===== src/rtl/osc_phase_reader.sv =====
// Receive-side decoder for a 5-phase ring oscillator: synchronizes the phases, decodes a 10-sector
// position and reports sectors advanced per window. Optional OSC_PHASE_READER_GLITCH_FILT_EN.
module osc_phase_reader #(
  parameter int unsigned WIN_LOG2 = 10,
  parameter int unsigned CNT_W    = 16,
  parameter int unsigned MAX_STEP = 4
) (
  input  logic             clk,
  input  logic             rst,
  input  logic             en,
  input  logic [4:0]       ph_in,
  output logic [3:0]       sector,
  output logic             sector_vld,
  output logic [CNT_W-1:0] meas_cnt,
  output logic             meas_vld,
  output logic             meas_ovf,
  output logic             err_code,
  output logic             err_skip,
  output logic [7:0]       err_cnt
);

  localparam logic [3:0] MaxStep = 4'(MAX_STEP);

  typedef enum logic [1:0] {StIdle, StAcq, StTrack} state_e;

  state_e               state_q, state_d;
  logic [4:0]           sync1_q, sync2_q;
  logic [3:0]           sector_q, sector_d;
  logic                 sector_vld_q, sector_vld_d;
  logic [CNT_W-1:0]     acc_q, acc_d;
  logic                 ovf_q, ovf_d;
  logic [WIN_LOG2-1:0]  win_q, win_d;
  logic [CNT_W-1:0]     meas_cnt_q, meas_cnt_d;
  logic                 meas_vld_q, meas_vld_d;
  logic                 meas_ovf_q, meas_ovf_d;
  logic                 err_code_q, err_code_d;
  logic                 err_skip_q, err_skip_d;
  logic [7:0]           err_cnt_q, err_cnt_d;

  logic [4:0]           smp;
  logic                 smp_ok;
  logic [4:0]           dec;
  logic [4:0]           diff, diff_m;
  logic [3:0]           delta, add_amt;
  logic                 step_ok, skip;
  logic [CNT_W:0]       sum;
  logic                 sat;
  logic [CNT_W-1:0]     acc_sum;

  function automatic logic [4:0] decode(input logic [4:0] c);
    logic [4:0] r;
    case (c)
      5'b11001: r = {1'b1, 4'd0};
      5'b10001: r = {1'b1, 4'd1};
      5'b10011: r = {1'b1, 4'd2};
      5'b00011: r = {1'b1, 4'd3};
      5'b00111: r = {1'b1, 4'd4};
      5'b00110: r = {1'b1, 4'd5};
      5'b01110: r = {1'b1, 4'd6};
      5'b01100: r = {1'b1, 4'd7};
      5'b11100: r = {1'b1, 4'd8};
      5'b11000: r = {1'b1, 4'd9};
      default:  r = 5'b0;
    endcase
    return r;
  endfunction

`ifdef OSC_PHASE_READER_GLITCH_FILT_EN
  logic [4:0] samp_q;
  // Decode the previous sample only when the newer one agrees with it.
  assign smp    = samp_q;
  assign smp_ok = (samp_q == sync2_q);
`else
  assign smp    = sync2_q;
  assign smp_ok = 1'b1;
`endif

  always_comb begin
    dec     = decode(smp);
    diff    = {1'b0, dec[3:0]} + 5'd10 - {1'b0, sector_q};
    diff_m  = diff - 5'd10;
    delta   = (diff >= 5'd10) ? diff_m[3:0] : diff[3:0];
    step_ok = (delta != 4'd0) && (delta <= MaxStep);
    skip    = (delta != 4'd0) && !step_ok;
    add_amt = ((state_q == StTrack) && en && smp_ok && dec[4] && step_ok) ? delta : 4'd0;
    sum     = {1'b0, acc_q} + {{(CNT_W-3){1'b0}}, add_amt};
    sat     = sum[CNT_W];
    acc_sum = sat ? {CNT_W{1'b1}} : sum[CNT_W-1:0];
  end

  always_comb begin
    state_d      = state_q;
    sector_d     = sector_q;
    sector_vld_d = sector_vld_q;
    acc_d        = acc_q;
    ovf_d        = ovf_q;
    win_d        = win_q;
    meas_cnt_d   = meas_cnt_q;
    meas_vld_d   = 1'b0;
    meas_ovf_d   = meas_ovf_q;
    err_code_d   = 1'b0;
    err_skip_d   = 1'b0;

    case (state_q)
      StIdle: begin
        acc_d        = '0;
        ovf_d        = 1'b0;
        win_d        = '0;
        sector_vld_d = 1'b0;
        if (en) state_d = StAcq;
      end
      StAcq: begin
        if (!en) begin
          state_d = StIdle;
        end else if (smp_ok) begin
          if (dec[4]) begin
            sector_d     = dec[3:0];
            sector_vld_d = 1'b1;
            state_d      = StTrack;
            win_d        = '0;
            acc_d        = '0;
            ovf_d        = 1'b0;
          end else begin
            err_code_d = 1'b1;
          end
        end
      end
      StTrack: begin
        if (!en) begin
          // Partial window is dropped without a report.
          state_d      = StIdle;
          sector_vld_d = 1'b0;
          acc_d        = '0;
          ovf_d        = 1'b0;
          win_d        = '0;
        end else begin
          win_d = win_q + {{(WIN_LOG2-1){1'b0}}, 1'b1};
          if (smp_ok) begin
            if (!dec[4]) begin
              err_code_d = 1'b1;
            end else begin
              sector_d   = dec[3:0];
              err_skip_d = skip;
            end
          end
          if (win_q == {WIN_LOG2{1'b1}}) begin
            meas_cnt_d = acc_sum;
            meas_vld_d = 1'b1;
            meas_ovf_d = ovf_q | sat;
            acc_d      = '0;
            ovf_d      = 1'b0;
          end else begin
            acc_d = acc_sum;
            ovf_d = ovf_q | sat;
          end
        end
      end
      default: state_d = StIdle;
    endcase

    err_cnt_d = err_cnt_q;
    if ((err_code_d || err_skip_d) && (err_cnt_q != 8'hFF)) err_cnt_d = err_cnt_q + 8'd1;
  end

  always_ff @(posedge clk) begin
    if (rst) begin
      sync1_q      <= '0;
      sync2_q      <= '0;
      state_q      <= StIdle;
      sector_q     <= '0;
      sector_vld_q <= 1'b0;
      acc_q        <= '0;
      ovf_q        <= 1'b0;
      win_q        <= '0;
      meas_cnt_q   <= '0;
      meas_vld_q   <= 1'b0;
      meas_ovf_q   <= 1'b0;
      err_code_q   <= 1'b0;
      err_skip_q   <= 1'b0;
      err_cnt_q    <= '0;
    end else begin
      sync1_q      <= ph_in;
      sync2_q      <= sync1_q;
      state_q      <= state_d;
      sector_q     <= sector_d;
      sector_vld_q <= sector_vld_d;
      acc_q        <= acc_d;
      ovf_q        <= ovf_d;
      win_q        <= win_d;
      meas_cnt_q   <= meas_cnt_d;
      meas_vld_q   <= meas_vld_d;
      meas_ovf_q   <= meas_ovf_d;
      err_code_q   <= err_code_d;
      err_skip_q   <= err_skip_d;
      err_cnt_q    <= err_cnt_d;
    end
  end

`ifdef OSC_PHASE_READER_GLITCH_FILT_EN
  always_ff @(posedge clk) begin
    if (rst) samp_q <= '0;
    else     samp_q <= sync2_q;
  end
`endif

  assign sector     = sector_q;
  assign sector_vld = sector_vld_q;
  assign meas_cnt   = meas_cnt_q;
  assign meas_vld   = meas_vld_q;
  assign meas_ovf   = meas_ovf_q;
  assign err_code   = err_code_q;
  assign err_skip   = err_skip_q;
  assign err_cnt    = err_cnt_q;

endmodule


===== config.mk =====
export PLATFORM = ihp-sg13g2
export DESIGN_NAME = osc_phase_reader
export DESIGN_NICKNAME = d
export VERILOG_FILES = /design/src/rtl/osc_phase_reader.sv
export SDC_FILE = /design/constraint.sdc
export NUM_CORES = 1
export LEC_CHECK = 0
export BUFFER_PORTS_ARGS = -buffer_cell sg13g2_buf_4
export CAP_MARGIN = 20
export CORE_ASPECT_RATIO = 1.1
export CORE_MARGIN = 35
export CORE_UTILIZATION = 40
export CTS_BUF_LIST = sg13g2_buf_4
export CTS_CLUSTER_DIAMETER = 40
export DETAILED_ROUTE_END_ITERATION = 7
export PLACE_DENSITY_LB_ADDON = 0.05
export SYNTH_ARGS = -nofsm -noshare
export SYNTH_HDL_FRONTEND = slang
export SYNTH_SLANG_ARGS = --single-unit

===== constraint.sdc =====
create_clock -name clk -period 4.3 [get_ports clk]
set_input_delay 0.215 -clock clk [delete_from_list [all_inputs] [get_ports clk]]
set_output_delay 0.215 -clock clk [all_outputs]
set_load 0.1 [all_outputs]

==> results.txt, run 1 <==
Mapped Cells - 549
share of cells above drive strength 1 - 10.1%
outcome - finished, violations left
HP Start - ph_in[1]
GPL Wtd Cong - 0.498
Post-DP HPWL - 12.9 mm
syn avg cell area - 15.1 um^2
Routed Antenna Nets - 0
pins over their slew limit - 0
CTS Buffer Depth - 2
CTS tree - done
setup violators final - 0
Syn. warnings - 1
leading area contributor after synthesis - dfrbpq_1
DR iter-0 viols - 242
Crit Path Max Fanout - 8
Total Wirelength - 16.6 mm
Worst Skew - 0.00837 ns
Main synth FF type - dfrbpq_1
Hold Vio Cnt, Final - 0
worst-margin pin slew - 0.405 ns
overall global routing resource usage - 4.90%
synthesis-stage register bit count - 72
Lkg Pwr - 700 nW
Worst slew margin - 83.8%
arrival time worst endpoint - 2.70 ns
residual DRC count - 0
pin count of the biggest net entering global routing - 17
Std-Cell Rows - 39
Post-Place Worst Slack - 1.79 ns
drt pass-1 iters - 4
Tcrit/Tclk final - 59.3%
Setup TNS Final - 0 ns
Synth top area share - 42.6%
Placement Cell Area - 0.00910 mm^2
CP Data Required Time - 4.45 ns
Port-buffer cells - 40
die height - 221 um
Power Dens Cells - 136 mW/mm^2
cell area after layout - 0.00939 mm^2
DR WL/cell - 24.7 um
fin nets - 674
Critical path origin - dec[0]$_DFF_P_
hold depth - 2
critical path type - reg2reg
CTS Buf Count - 17
H-tree Lvls - 4
Clock Latency Late Sink - 0.29 ns
RSZ-0062 raised after global routing - no
Max Freq - 392 MHz
CP Launch Type - register
Total Power - 0.00128 W
pins over their fanout limit - 1
CTS root buf - buf_4
ranking of synthesized cells by area - dfrbpq_1, o21ai_1, a21oi_1
worst reg-to-reg path cell count - 12
vias in the first global route - 4044
initial antenna violation count - 0
DIE AREA - 0.0458 mm^2
first-pass GRT wire length - 26.0 mm
distinct cell type count after synthesis - 36
Post-CTS Resized - 0
failing checks - fanout limit
FF-to-FF Start - dec[0]$_DFF_P_
worst hold path class - in2reg
Starting Density - 41.1%
worst vdd ir - 1500 uV
max-cap violation count - 0
clock sink total - 72
vias per cell - 6.01
Well Taps - 0
crit end category - register
synth-to-layout area growth - 13.4%
Top Ports - 41
sequential share of the synthesized area - 42.6%
total global routing overflow - 0
postcts setup bufs - 0
width of the chip - 207 um
synthesized area - 0.00828 mm^2
Worst-path clk slew - 0.05 ns
worst setup margin - 1.75 ns
core area - 0.0202 mm^2
via count - 4042
Final min period - 2.55 ns
cts hold-fix bufs - 0
number of diodes - 0
[metrics by stage]
step / util, % / hold WS (ns) / std cells
after detailed placement: 45.1 / 0.291 / 647
after global placement: 45.1 / 0.284 / 647
after global routing: 46.5 / 0.0371 / 672
final: 46.5 / 0.0718 / 672
after CTS: 46.5 / 0.0497 / 672
after floorplan: - / 0.268 / 620
[layer usage]
layer	global-route usage, %	vias to the layer above	wire length, um
Metal5	0	-	7
Metal4	0	2	335
Metal3	7.68	79	7140
Metal2	12.4	1822	9100
Metal1	-	2139	-
[power by group]
group	switching (W)	internal (W)
registers	0.00000463	0.000909
clock network	0.000166	0.000150
logic	0.0000342	0.0000160
total	0.000205	0.00107
[critical path, stage by stage, from the launching register on]
cell and delay (ns):
dfrbpq_1 0.24, nand2b_1 0.15, buf_1 0.16, nor2_1 0.07, a221oi_1 0.34, or4_1 0.20, and4_1 0.17, and4_1 0.20
buf_1 0.17, buf_1 0.23, nor4_2 0.13, nor2_1 0.23, a21oi_1 0.13
[final cells by class]
cell class                 count  area (um^2)
multi-input combinational    411         4130
fill                        1263        10800
sequential                    72         3530
timing repair buffer          70          798
tie                           72          523
clock inverter                 8         43.5
clock buffer                  17          247
inverter                      22          120
[flip-flops by register name, indices dropped and copies added (netlist names), 2 cells and up]
| name | cells |
|---|---|
| acc_q | 16 |
| dec | 5 |
| err_cnt | 8 |
| meas_cnt | 16 |
| sector | 4 |
| state_q | 2 |
| sync1_q | 5 |
| win_q | 10 |
[cells in the final DEF (no fill, tap or decap), types with 2 or more instances in the layout]
master / n
nor4_1: 10
nand3_1: 16
and2_1: 22
and3_1: 7
tiehi: 72
nor3_1: 26
buf_1: 30
dfrbpq_1: 72
a21oi_1: 39
or3_1: 3
mux2_1: 7
and4_1: 7
a221oi_1: 13
a22oi_1: 17
nand2b_2: 3
or4_1: 4
nor2b_1: 22
xor2_1: 5
o21ai_1: 47
nand3b_1: 4
nor3_2: 2
nand2_1: 47
buf_4: 57
nor4_2: 4
inv_1: 30
a21o_1: 9
nand2b_1: 12
nand4_1: 10
or2_1: 13
nor2_1: 42
xnor2_1: 18
[Yosys cell counts (2+ instances only)]
cell type	n
buf_16	2
and2_1	22
a221oi_1	13
nor2b_1	22
nand2b_1	12
buf_8	3
and4_1	7
buf_4	7
mux2_1	7
or2_1	13
nand2b_2	3
o21ai_1	47
nor4_2	4
nor2_1	42
and3_1	7
buf_2	5
nor3_2	2
xnor2_1	18
a21oi_1	39
a21o_1	9
xor2_1	5
a22oi_1	17
or3_1	3
nor3_1	26
nand4_1	10
or4_1	4
nand2_1	47
nor4_1	10
buf_1	26
nand3b_1	4
nand3_1	16
dfrbpq_1	72
inv_1	22
[final timing paths]
path                                to  slack [ns]
max           meas_cnt[0]$_SDFFE_PP0P_        1.75
min              sync1_q[1]$_SDFF_PP0_        0.07
max reg2reg   meas_cnt[0]$_SDFFE_PP0P_        1.75
min reg2reg  meas_cnt[11]$_SDFFE_PP0P_        0.30
[cells by family (layout without fill, tap and decap cells)]
group | Yosys count | count (layout) | synth area share [%]
multiplexers | 7 | 7 | 1.53
AND/OR/NAND/NOR | 255 | 255 | 28.8
buffers and inverters | 65 | 117 | 7.45
AO/OA/AOI/OAI | 126 | 126 | 15.5
flip-flops | 72 | 72 | 42.6
XOR/XNOR | 23 | 23 | 4.03
other | 1 | 72 | 0.0877
(Power assumes the default switching activity.)
==> run 2, diff against run 1 <==
Settings changed: ABC_AREA set to 1.
Clock period 4.3 ns to 2.35 ns, I/O delays scaled along.
==> run 2 against run 1 <==
- the flow finishes with violations (fanout limit, setup timing)
- critical path depth increased by 12
- global-route usage decreased by 0.43 points
- via count down 18%
- core utilization rose by 8.6 points
- synthesized cell count shrank 17%
- worst hold slack better by 0.22 ns
- total power up 83%
- sequential power rose by 83%
- sequential cell count did not move
- clock skew grew 0.0015 ns
- worst setup slack lost 2.0 ns
- maximum frequency is 3.1% lower
- critical endpoint is now acc_q[11]$_SDFFE_PP0P_
==> results.txt, run 2 <==
Syn. warnings - 1 (unchanged)
Port-buffer cells - 40 (unchanged)
most numerous cell in the Yosys netlist - dfrbpq_1
commonest non-fill, non-tap cell in the layout - buf_1
distinct cell type count after synthesis - 31 (-14%)
via count - 3301 (-18%)
CP Data Required Time - 2.51 ns (-1.94 ns)
DR WL/cell - 19.5 um (-21%)
share of cells above drive strength 1 - 23.4% (+13 points)
slowest cell delay on critical path - 0.20 ns (-0.14 ns)
synth-to-layout area growth - 31.9%
die height - 208 um (-5.8%)
CP delay by family, top - simple AND/OR/NAND/NOR gates
clock sink total - 72 (unchanged)
Tcrit/Tclk final - 112% (+53 points)
pins over their fanout limit - 1 (unchanged)
Hold Vio Cnt, Final - 0 (unchanged)
pin count of the biggest net entering global routing - 17 (unchanged)
Worst-path clk slew - 0.04 ns (about the same)
syn avg cell area - 15.3 um^2 (+1.2%)
max-cap violation count - 0 (unchanged)
Worst slew margin - 77.0% (-6.8 points)
ranking of synthesized cells by area - dfrbpq_1, a21oi_1, nand2_1
hold_ws - 0.290 ns (+0.218 ns)
cell area after layout - 0.00914 mm^2 (-2.7%)
fin nets - 674 (unchanged)
Clock Latency Late Sink - 0.29 ns (about the same)
Mapped Cells - 454 (-17%)
CTS Buffer Depth - 2 (unchanged)
Top Ports - 41 (unchanged)
Main synth FF type - dfrbpq_1
critical path type - reg2reg
CP Cell Sequence - xor2_1, nand2_2, buf_1, buf_1, inv_1, a21oi_1, a21oi_1, inv_1, nand2_2, nor2b_1, o21ai_1, nand4_1, buf_2, xnor2_1, nor2b_2, nor2b_2, nor4_2, nand4_1, nor3_2, nand2_2, buf_1, o21ai_1, nand2b_1, a21oi_1
DR iter-0 viols - 130 (-46%)
Crit Path Max Fanout - 4 (-4)
worst-margin pin slew - 0.576 ns (+0.171 ns)
WL Metal2 - 7.62 mm (-16%)
first-pass GRT wire length - 21.4 mm (-18%)
Placement Cell Area - 0.00838 mm^2 (-7.9%)
Std-Cell Rows - 35 (-10%)
synthesis-stage register bit count - 72 (unchanged)
Power Dens Cells - 257 mW/mm^2 (+88%)
DIE AREA - 0.0407 mm^2 (-11%)
CP Launch Type - register
leading area contributor after synthesis - dfrbpq_1
Well Taps - 0 (unchanged)
drt pass-1 iters - 4 (unchanged)
RSZ-0062 raised after global routing - yes
Layout Cells excl Fill - 672 (unchanged)
total global routing overflow - 0 (unchanged)
initial antenna violation count - 0 (unchanged)
H-tree Lvls - 4 (unchanged)
setup violators final - 34 (+34)
sequential share of the synthesized area - 50.9% (+8.3 points)
Starting Density - 41.8% (+0.73 points)
vias in the first global route - 3523 (-13%)
Lkg Pwr - 502 nW (-28%)
Worst Skew - 0.00991 ns (+0.00153 ns)
fin util - 55.1% (+8.6 points)
most frequent cells in the layout - buf_1, tiehi, dfrbpq_1
residual DRC count - 0 (unchanged)
synthesized area - 0.00693 mm^2 (-16%)
number of diodes - 0 (unchanged)
Inst Count DP - 613 (-5.3%)
crit end category - register
Max Freq - 380 MHz (-3.1%)
Synth top area share - 50.9% (+8.3 points)
outcome - finished, violations left
wire length on Metal4 - 112 um (-67%)
Worst Path Buf+Inv - 6 (+3)
Worst path slowest cell - dfrbpq_2
Post-Place Worst Slack - -0.267 ns (-2.06 ns)
CTS Buf Count - 17 (unchanged)
Final min period - 2.63 ns (+0.0810 ns)
synth cell count leaders - dfrbpq_1, inv_1, nand2_1, a21oi_1, nor2_1
pins over their slew limit - 0 (unchanged)
Routed Antenna Nets - 0 (unchanged)
GPL Wtd Cong - 0.482 (-3.4%)
CTS root buf - buf_4
worst vdd ir - 6140 uV (+310%)
vias per cell - 4.91 (-18%)
worst hold path class - reg2reg
arrival time worst endpoint - 2.79 ns (+0.09 ns)
failing checks - fanout limit, setup timing
CTS tree - done
width of the chip - 195 um (-5.7%)
Total Wirelength - 13.1 mm (-21%)
overall global routing resource usage - 4.47% (-0.43 points)
Post-DP HPWL - 10.1 mm (-22%)
core area - 0.0166 mm^2 (-18%)
worst setup margin - -0.282 ns (-2.03 ns)
Metal3 wire length - 5.35 mm (-25%)
## run 2: logic make-up (layout without fill, tap and decap cells)
group / Yosys count / in the layout / share of synthesized area [%]
buffers and inverters: 70 / 217 / 6.18
other: 1 / 72 / 0.105
AOI/OAI and AO/OA: 84 / 84 / 12.5
DFF: 72 / 72 / 50.9
xor gates and xnor gates: 17 / 17 / 3.56
and+or+nand+nor: 210 / 210 / 26.7
## run 2: final timing paths
check	start	to	slack [ns]	depth (start not counted)
worst max-delay path	dec[1]$_DFF_P_	acc_q[11]$_SDFFE_PP0P_	-0.28	24
worst min-delay path	dec[4]$_DFF_P_	state_q[0]$_SDFFE_PP0P_	0.29	1
worst max register to register	dec[1]$_DFF_P_	acc_q[11]$_SDFFE_PP0P_	-0.28	24
worst min register to register	dec[4]$_DFF_P_	state_q[0]$_SDFFE_PP0P_	0.29	1
## run 2: final cells by class
class	count	area, um^2
clock buffer	17	247
clock inverter	8	43.5
tie	72	523
fill	980	7440
sequential	72	3540
inverter	57	337
multi-input combinational	311	3060
timing repair buffer	135	1390
## run 2: repair_timing
action,in CTS,in global routing
pin swaps,5,7
setup buffers,19,9
hold buffers,7,0
resized for setup,29,12
setup endpoints to repair,34,38
endpoints found under the hold margin,7,0
## run 2: per-layer routing
metal / global-route usage, % / vias to the layer above / share of wire (%)
Metal1: - / 1875 / -
Metal2: 11.6 / 1403 / 58
Metal3: 6.86 / 23 / 41
Metal4: 0 / 0 / 0.86
Metal5: 0 / - / 0
## run 2: metrics by stage
stage                     setup TNS (ns)  total power (W)
after floorplan                    -9.25          0.00175
after global placement             -3.04          0.00178
after detailed placement           -6.24          0.00179
after CTS                          -6.78          0.00237
after global routing              -15.81          0.00243
final                              -7.74          0.00235
## run 2: where the power goes
part / switching, W / total, W / internal [W]
Sequential: 0.00000449 / 0.00167 / 0.00166
Clock: 0.000294 / 0.000568 / 0.000274
Combinational: 0.0000697 / 0.000110 / 0.0000403
==> run 3, diff against run 2 <==
Settings changed: ABC_AREA 1 to not set.
==> run 3 against run 2 <==
- the run ends with fanout limit unresolved
- critical path depth fell by 14
- worst setup slack improved by 0.42 ns
- combinational power fell by 11%
- sequential cell count did not move
- clock-buffer cell count did not move
- final cell count rose by 2.4%
- total power rose by 0.18%
- sequential share of layout area fell by 1.9 points
- worst hold slack got worse by 0.24 ns
- first-iteration DRC count rose by 46%
- core utilization fell by 7.6 points
- register-to-register slack improved by 0.42 ns
- largest power group unchanged
- highest routed layer unchanged
==> results.txt, run 3 (same netlist as run 1, synthesis figures left out) <==
Worst slew margin - 80.9% (+3.9 points)
H-tree Lvls - 4 (unchanged)
CTS Buffer Depth - 2 (unchanged)
pin count of the biggest net entering global routing - 17 (unchanged)
Worst-path clk slew - 0.05 ns (about the same)
Post-DP HPWL - 12.8 mm (+27%)
Metal3 wire length - 7.19 mm (+34%)
residual DRC count - 0 (unchanged)
worst setup margin - 0.139 ns (+0.421 ns)
Worst Path Buf+Inv - 1 (-5)
failing checks - fanout limit
Final min period - 2.21 ns (-0.421 ns)
vias in the first global route - 4071 (+16%)
Crit Path Max Fanout - 8 (+4)
initial antenna violation count - 0 (unchanged)
Top Ports - 41 (unchanged)
CTS Buf Count - 17 (unchanged)
Port-buffer cells - 40 (unchanged)
CP Cell Sequence - nand2b_1, nor2_1, a221oi_1, or4_1, and4_1, and4_1, buf_2, nor4_2, a21o_1, a221oi_1
Std-Cell Rows - 39 (+11%)
Lkg Pwr - 693 nW (+38%)
vias per cell - 5.93 (+21%)
DR iter-0 viols - 190 (+46%)
Clock Latency Late Sink - 0.30 ns (about the same)
critical path type - reg2reg
most frequent cells in the layout - dfrbpq_1, tiehi, buf_4
fin nets - 690 (+2.4%)
via count - 4077 (+24%)
CP Data Required Time - 2.50 ns (about the same)
number of diodes - 0 (unchanged)
hold depth - 3 (+2)
max-cap violation count - 0 (unchanged)
arrival time worst endpoint - 2.36 ns (-0.43 ns)
worst vdd ir - 5910 uV (-3.8%)
setup violators final - 0 (-100%)
worst hold path class - in2reg
first-pass GRT wire length - 26.2 mm (+22%)
clock sink total - 72 (unchanged)
core area - 0.0202 mm^2 (+22%)
pins over their slew limit - 0 (unchanged)
outcome - finished, violations left
FF-to-FF setup slack - 0.14 ns (+0.42 ns)
Starting Density - 41.1% (-0.73 points)
Routed Antenna Nets - 0 (unchanged)
Stages on worst setup path - 10 (-58%)
Worst path slowest cell - a221oi_1
CP delay by family, top - simple AND/OR/NAND/NOR gates
Placement Cell Area - 0.00912 mm^2 (+8.9%)
Tcrit/Tclk final - 94.1% (-18 points)
Worst Skew - 0.0138 ns (+0.00386 ns)
WL Metal2 - 9.15 mm (+20%)
slowest cell delay on critical path - 0.36 ns (+0.16 ns)
crit end category - register
share of cells above drive strength 1 - 10.8% (-13 points)
worst reg-to-reg path cell count - 10 (-58%)
CTS root buf - buf_4
wire length on Metal4 - 262 um (+130%)
Fill cells - 1243 (+27%)
width of the chip - 207 um (+6.0%)
DIE AREA - 0.0458 mm^2 (+13%)
cell area after layout - 0.00959 mm^2 (+5.0%)
drt pass-1 iters - 4 (unchanged)
Max Freq - 452 MHz (+19%)
overall global routing resource usage - 4.94% (+0.47 points)
Total Wirelength - 16.6 mm (+27%)
CP Launch Type - register
total global routing overflow - 0 (unchanged)
GPL Wtd Cong - 0.498 (+3.4%)
Post-Place Worst Slack - 0.0490 ns (+0.316 ns)
pins over their fanout limit - 1 (unchanged)
CTS tree - done
synth-to-layout area growth - 15.8%
die height - 221 um (+6.2%)
Power Dens Cells - 245 mW/mm^2 (-4.6%)
Hold Vio Cnt, Final - 0 (unchanged)
worst-margin pin slew - 0.479 ns (-0.0973 ns)
DR WL/cell - 24.1 um (+24%)
Well Taps - 0 (unchanged)
run 3: layer usage:
metal   global-route usage [%]  share of wire, %
Metal5                       0                 0
Metal4                       0               1.6
Metal3                    7.83                43
Metal2                    12.4                55
run 3: worst reg2reg max path: cells and delay by family, from the launching register on:
| kind | cells | stage delay, ns |
|---|---|---|
| compound gates | 3 | 0.62 |
| simple gates | 6 | 1.04 |
| buf+inv | 1 | 0.18 |
| flops | 1 | 0.24 |
run 3: worst paths after layout:
path | end | from
max reg2reg | acc_q[4]$_SDFFE_PP0P_ | dec[0]$_DFF_P_
max | acc_q[4]$_SDFFE_PP0P_ | dec[0]$_DFF_P_
min reg2reg | win_q[9]$_SDFFE_PP0P_ | win_q[9]$_SDFFE_PP0P_
min | sector_vld$_SDFFE_PP0P_ | en
run 3: what timing repair did:
item,in CTS,in global routing
resized for setup,0,2
hold buffers,6,0
hold endpoints to repair,6,0
setup buffers,0,7
setup endpoints to repair,0,23
run 3: per-stage QoR:
stage | total power [W] | std cells | TNS [ns] | utilization, % | hold slack [ns]
3_5_place_dp | 0.00178 | 650 | 0 | 45.2 | 0.272
3_3_place_gp | 0.00178 | 650 | 0 | 45.2 | 0.268
4_1_cts | 0.00238 | 681 | 0 | 47.2 | 0.0231
2_1_floorplan | 0.00176 | 620 | 0 | - | 0.208
5_1_grt | 0.00243 | 688 | -0.000302 | 47.6 | 0.0201
6_report | 0.00235 | 688 | 0 | 47.6 | 0.0496
run 3: area by class of cell:
| type | count | area (um^2) | area share [%] |
|---|---|---|---|
| clock inverter | 8 | 43.5 | 0.454 |
| timing repair buffer | 86 | 982 | 10.2 |
| clock buffer | 17 | 247 | 2.57 |
| tie | 72 | 523 | 5.45 |
| multi-input combinational | 411 | 4150 | 43.3 |
| sequential | 72 | 3530 | 36.8 |
| inverter | 22 | 120 | 1.25 |
run 3: power by group:
| part | internal (W) | total [W] | switching [W] |
|---|---|---|---|
| registers | 0.00166 | 0.00167 | 0.00000903 |
| clock network | 0.000274 | 0.000580 | 0.000306 |
| logic | 0.0000350 | 0.0000984 | 0.0000632 |
| total | 0.00197 | 0.00235 | 0.000379 |
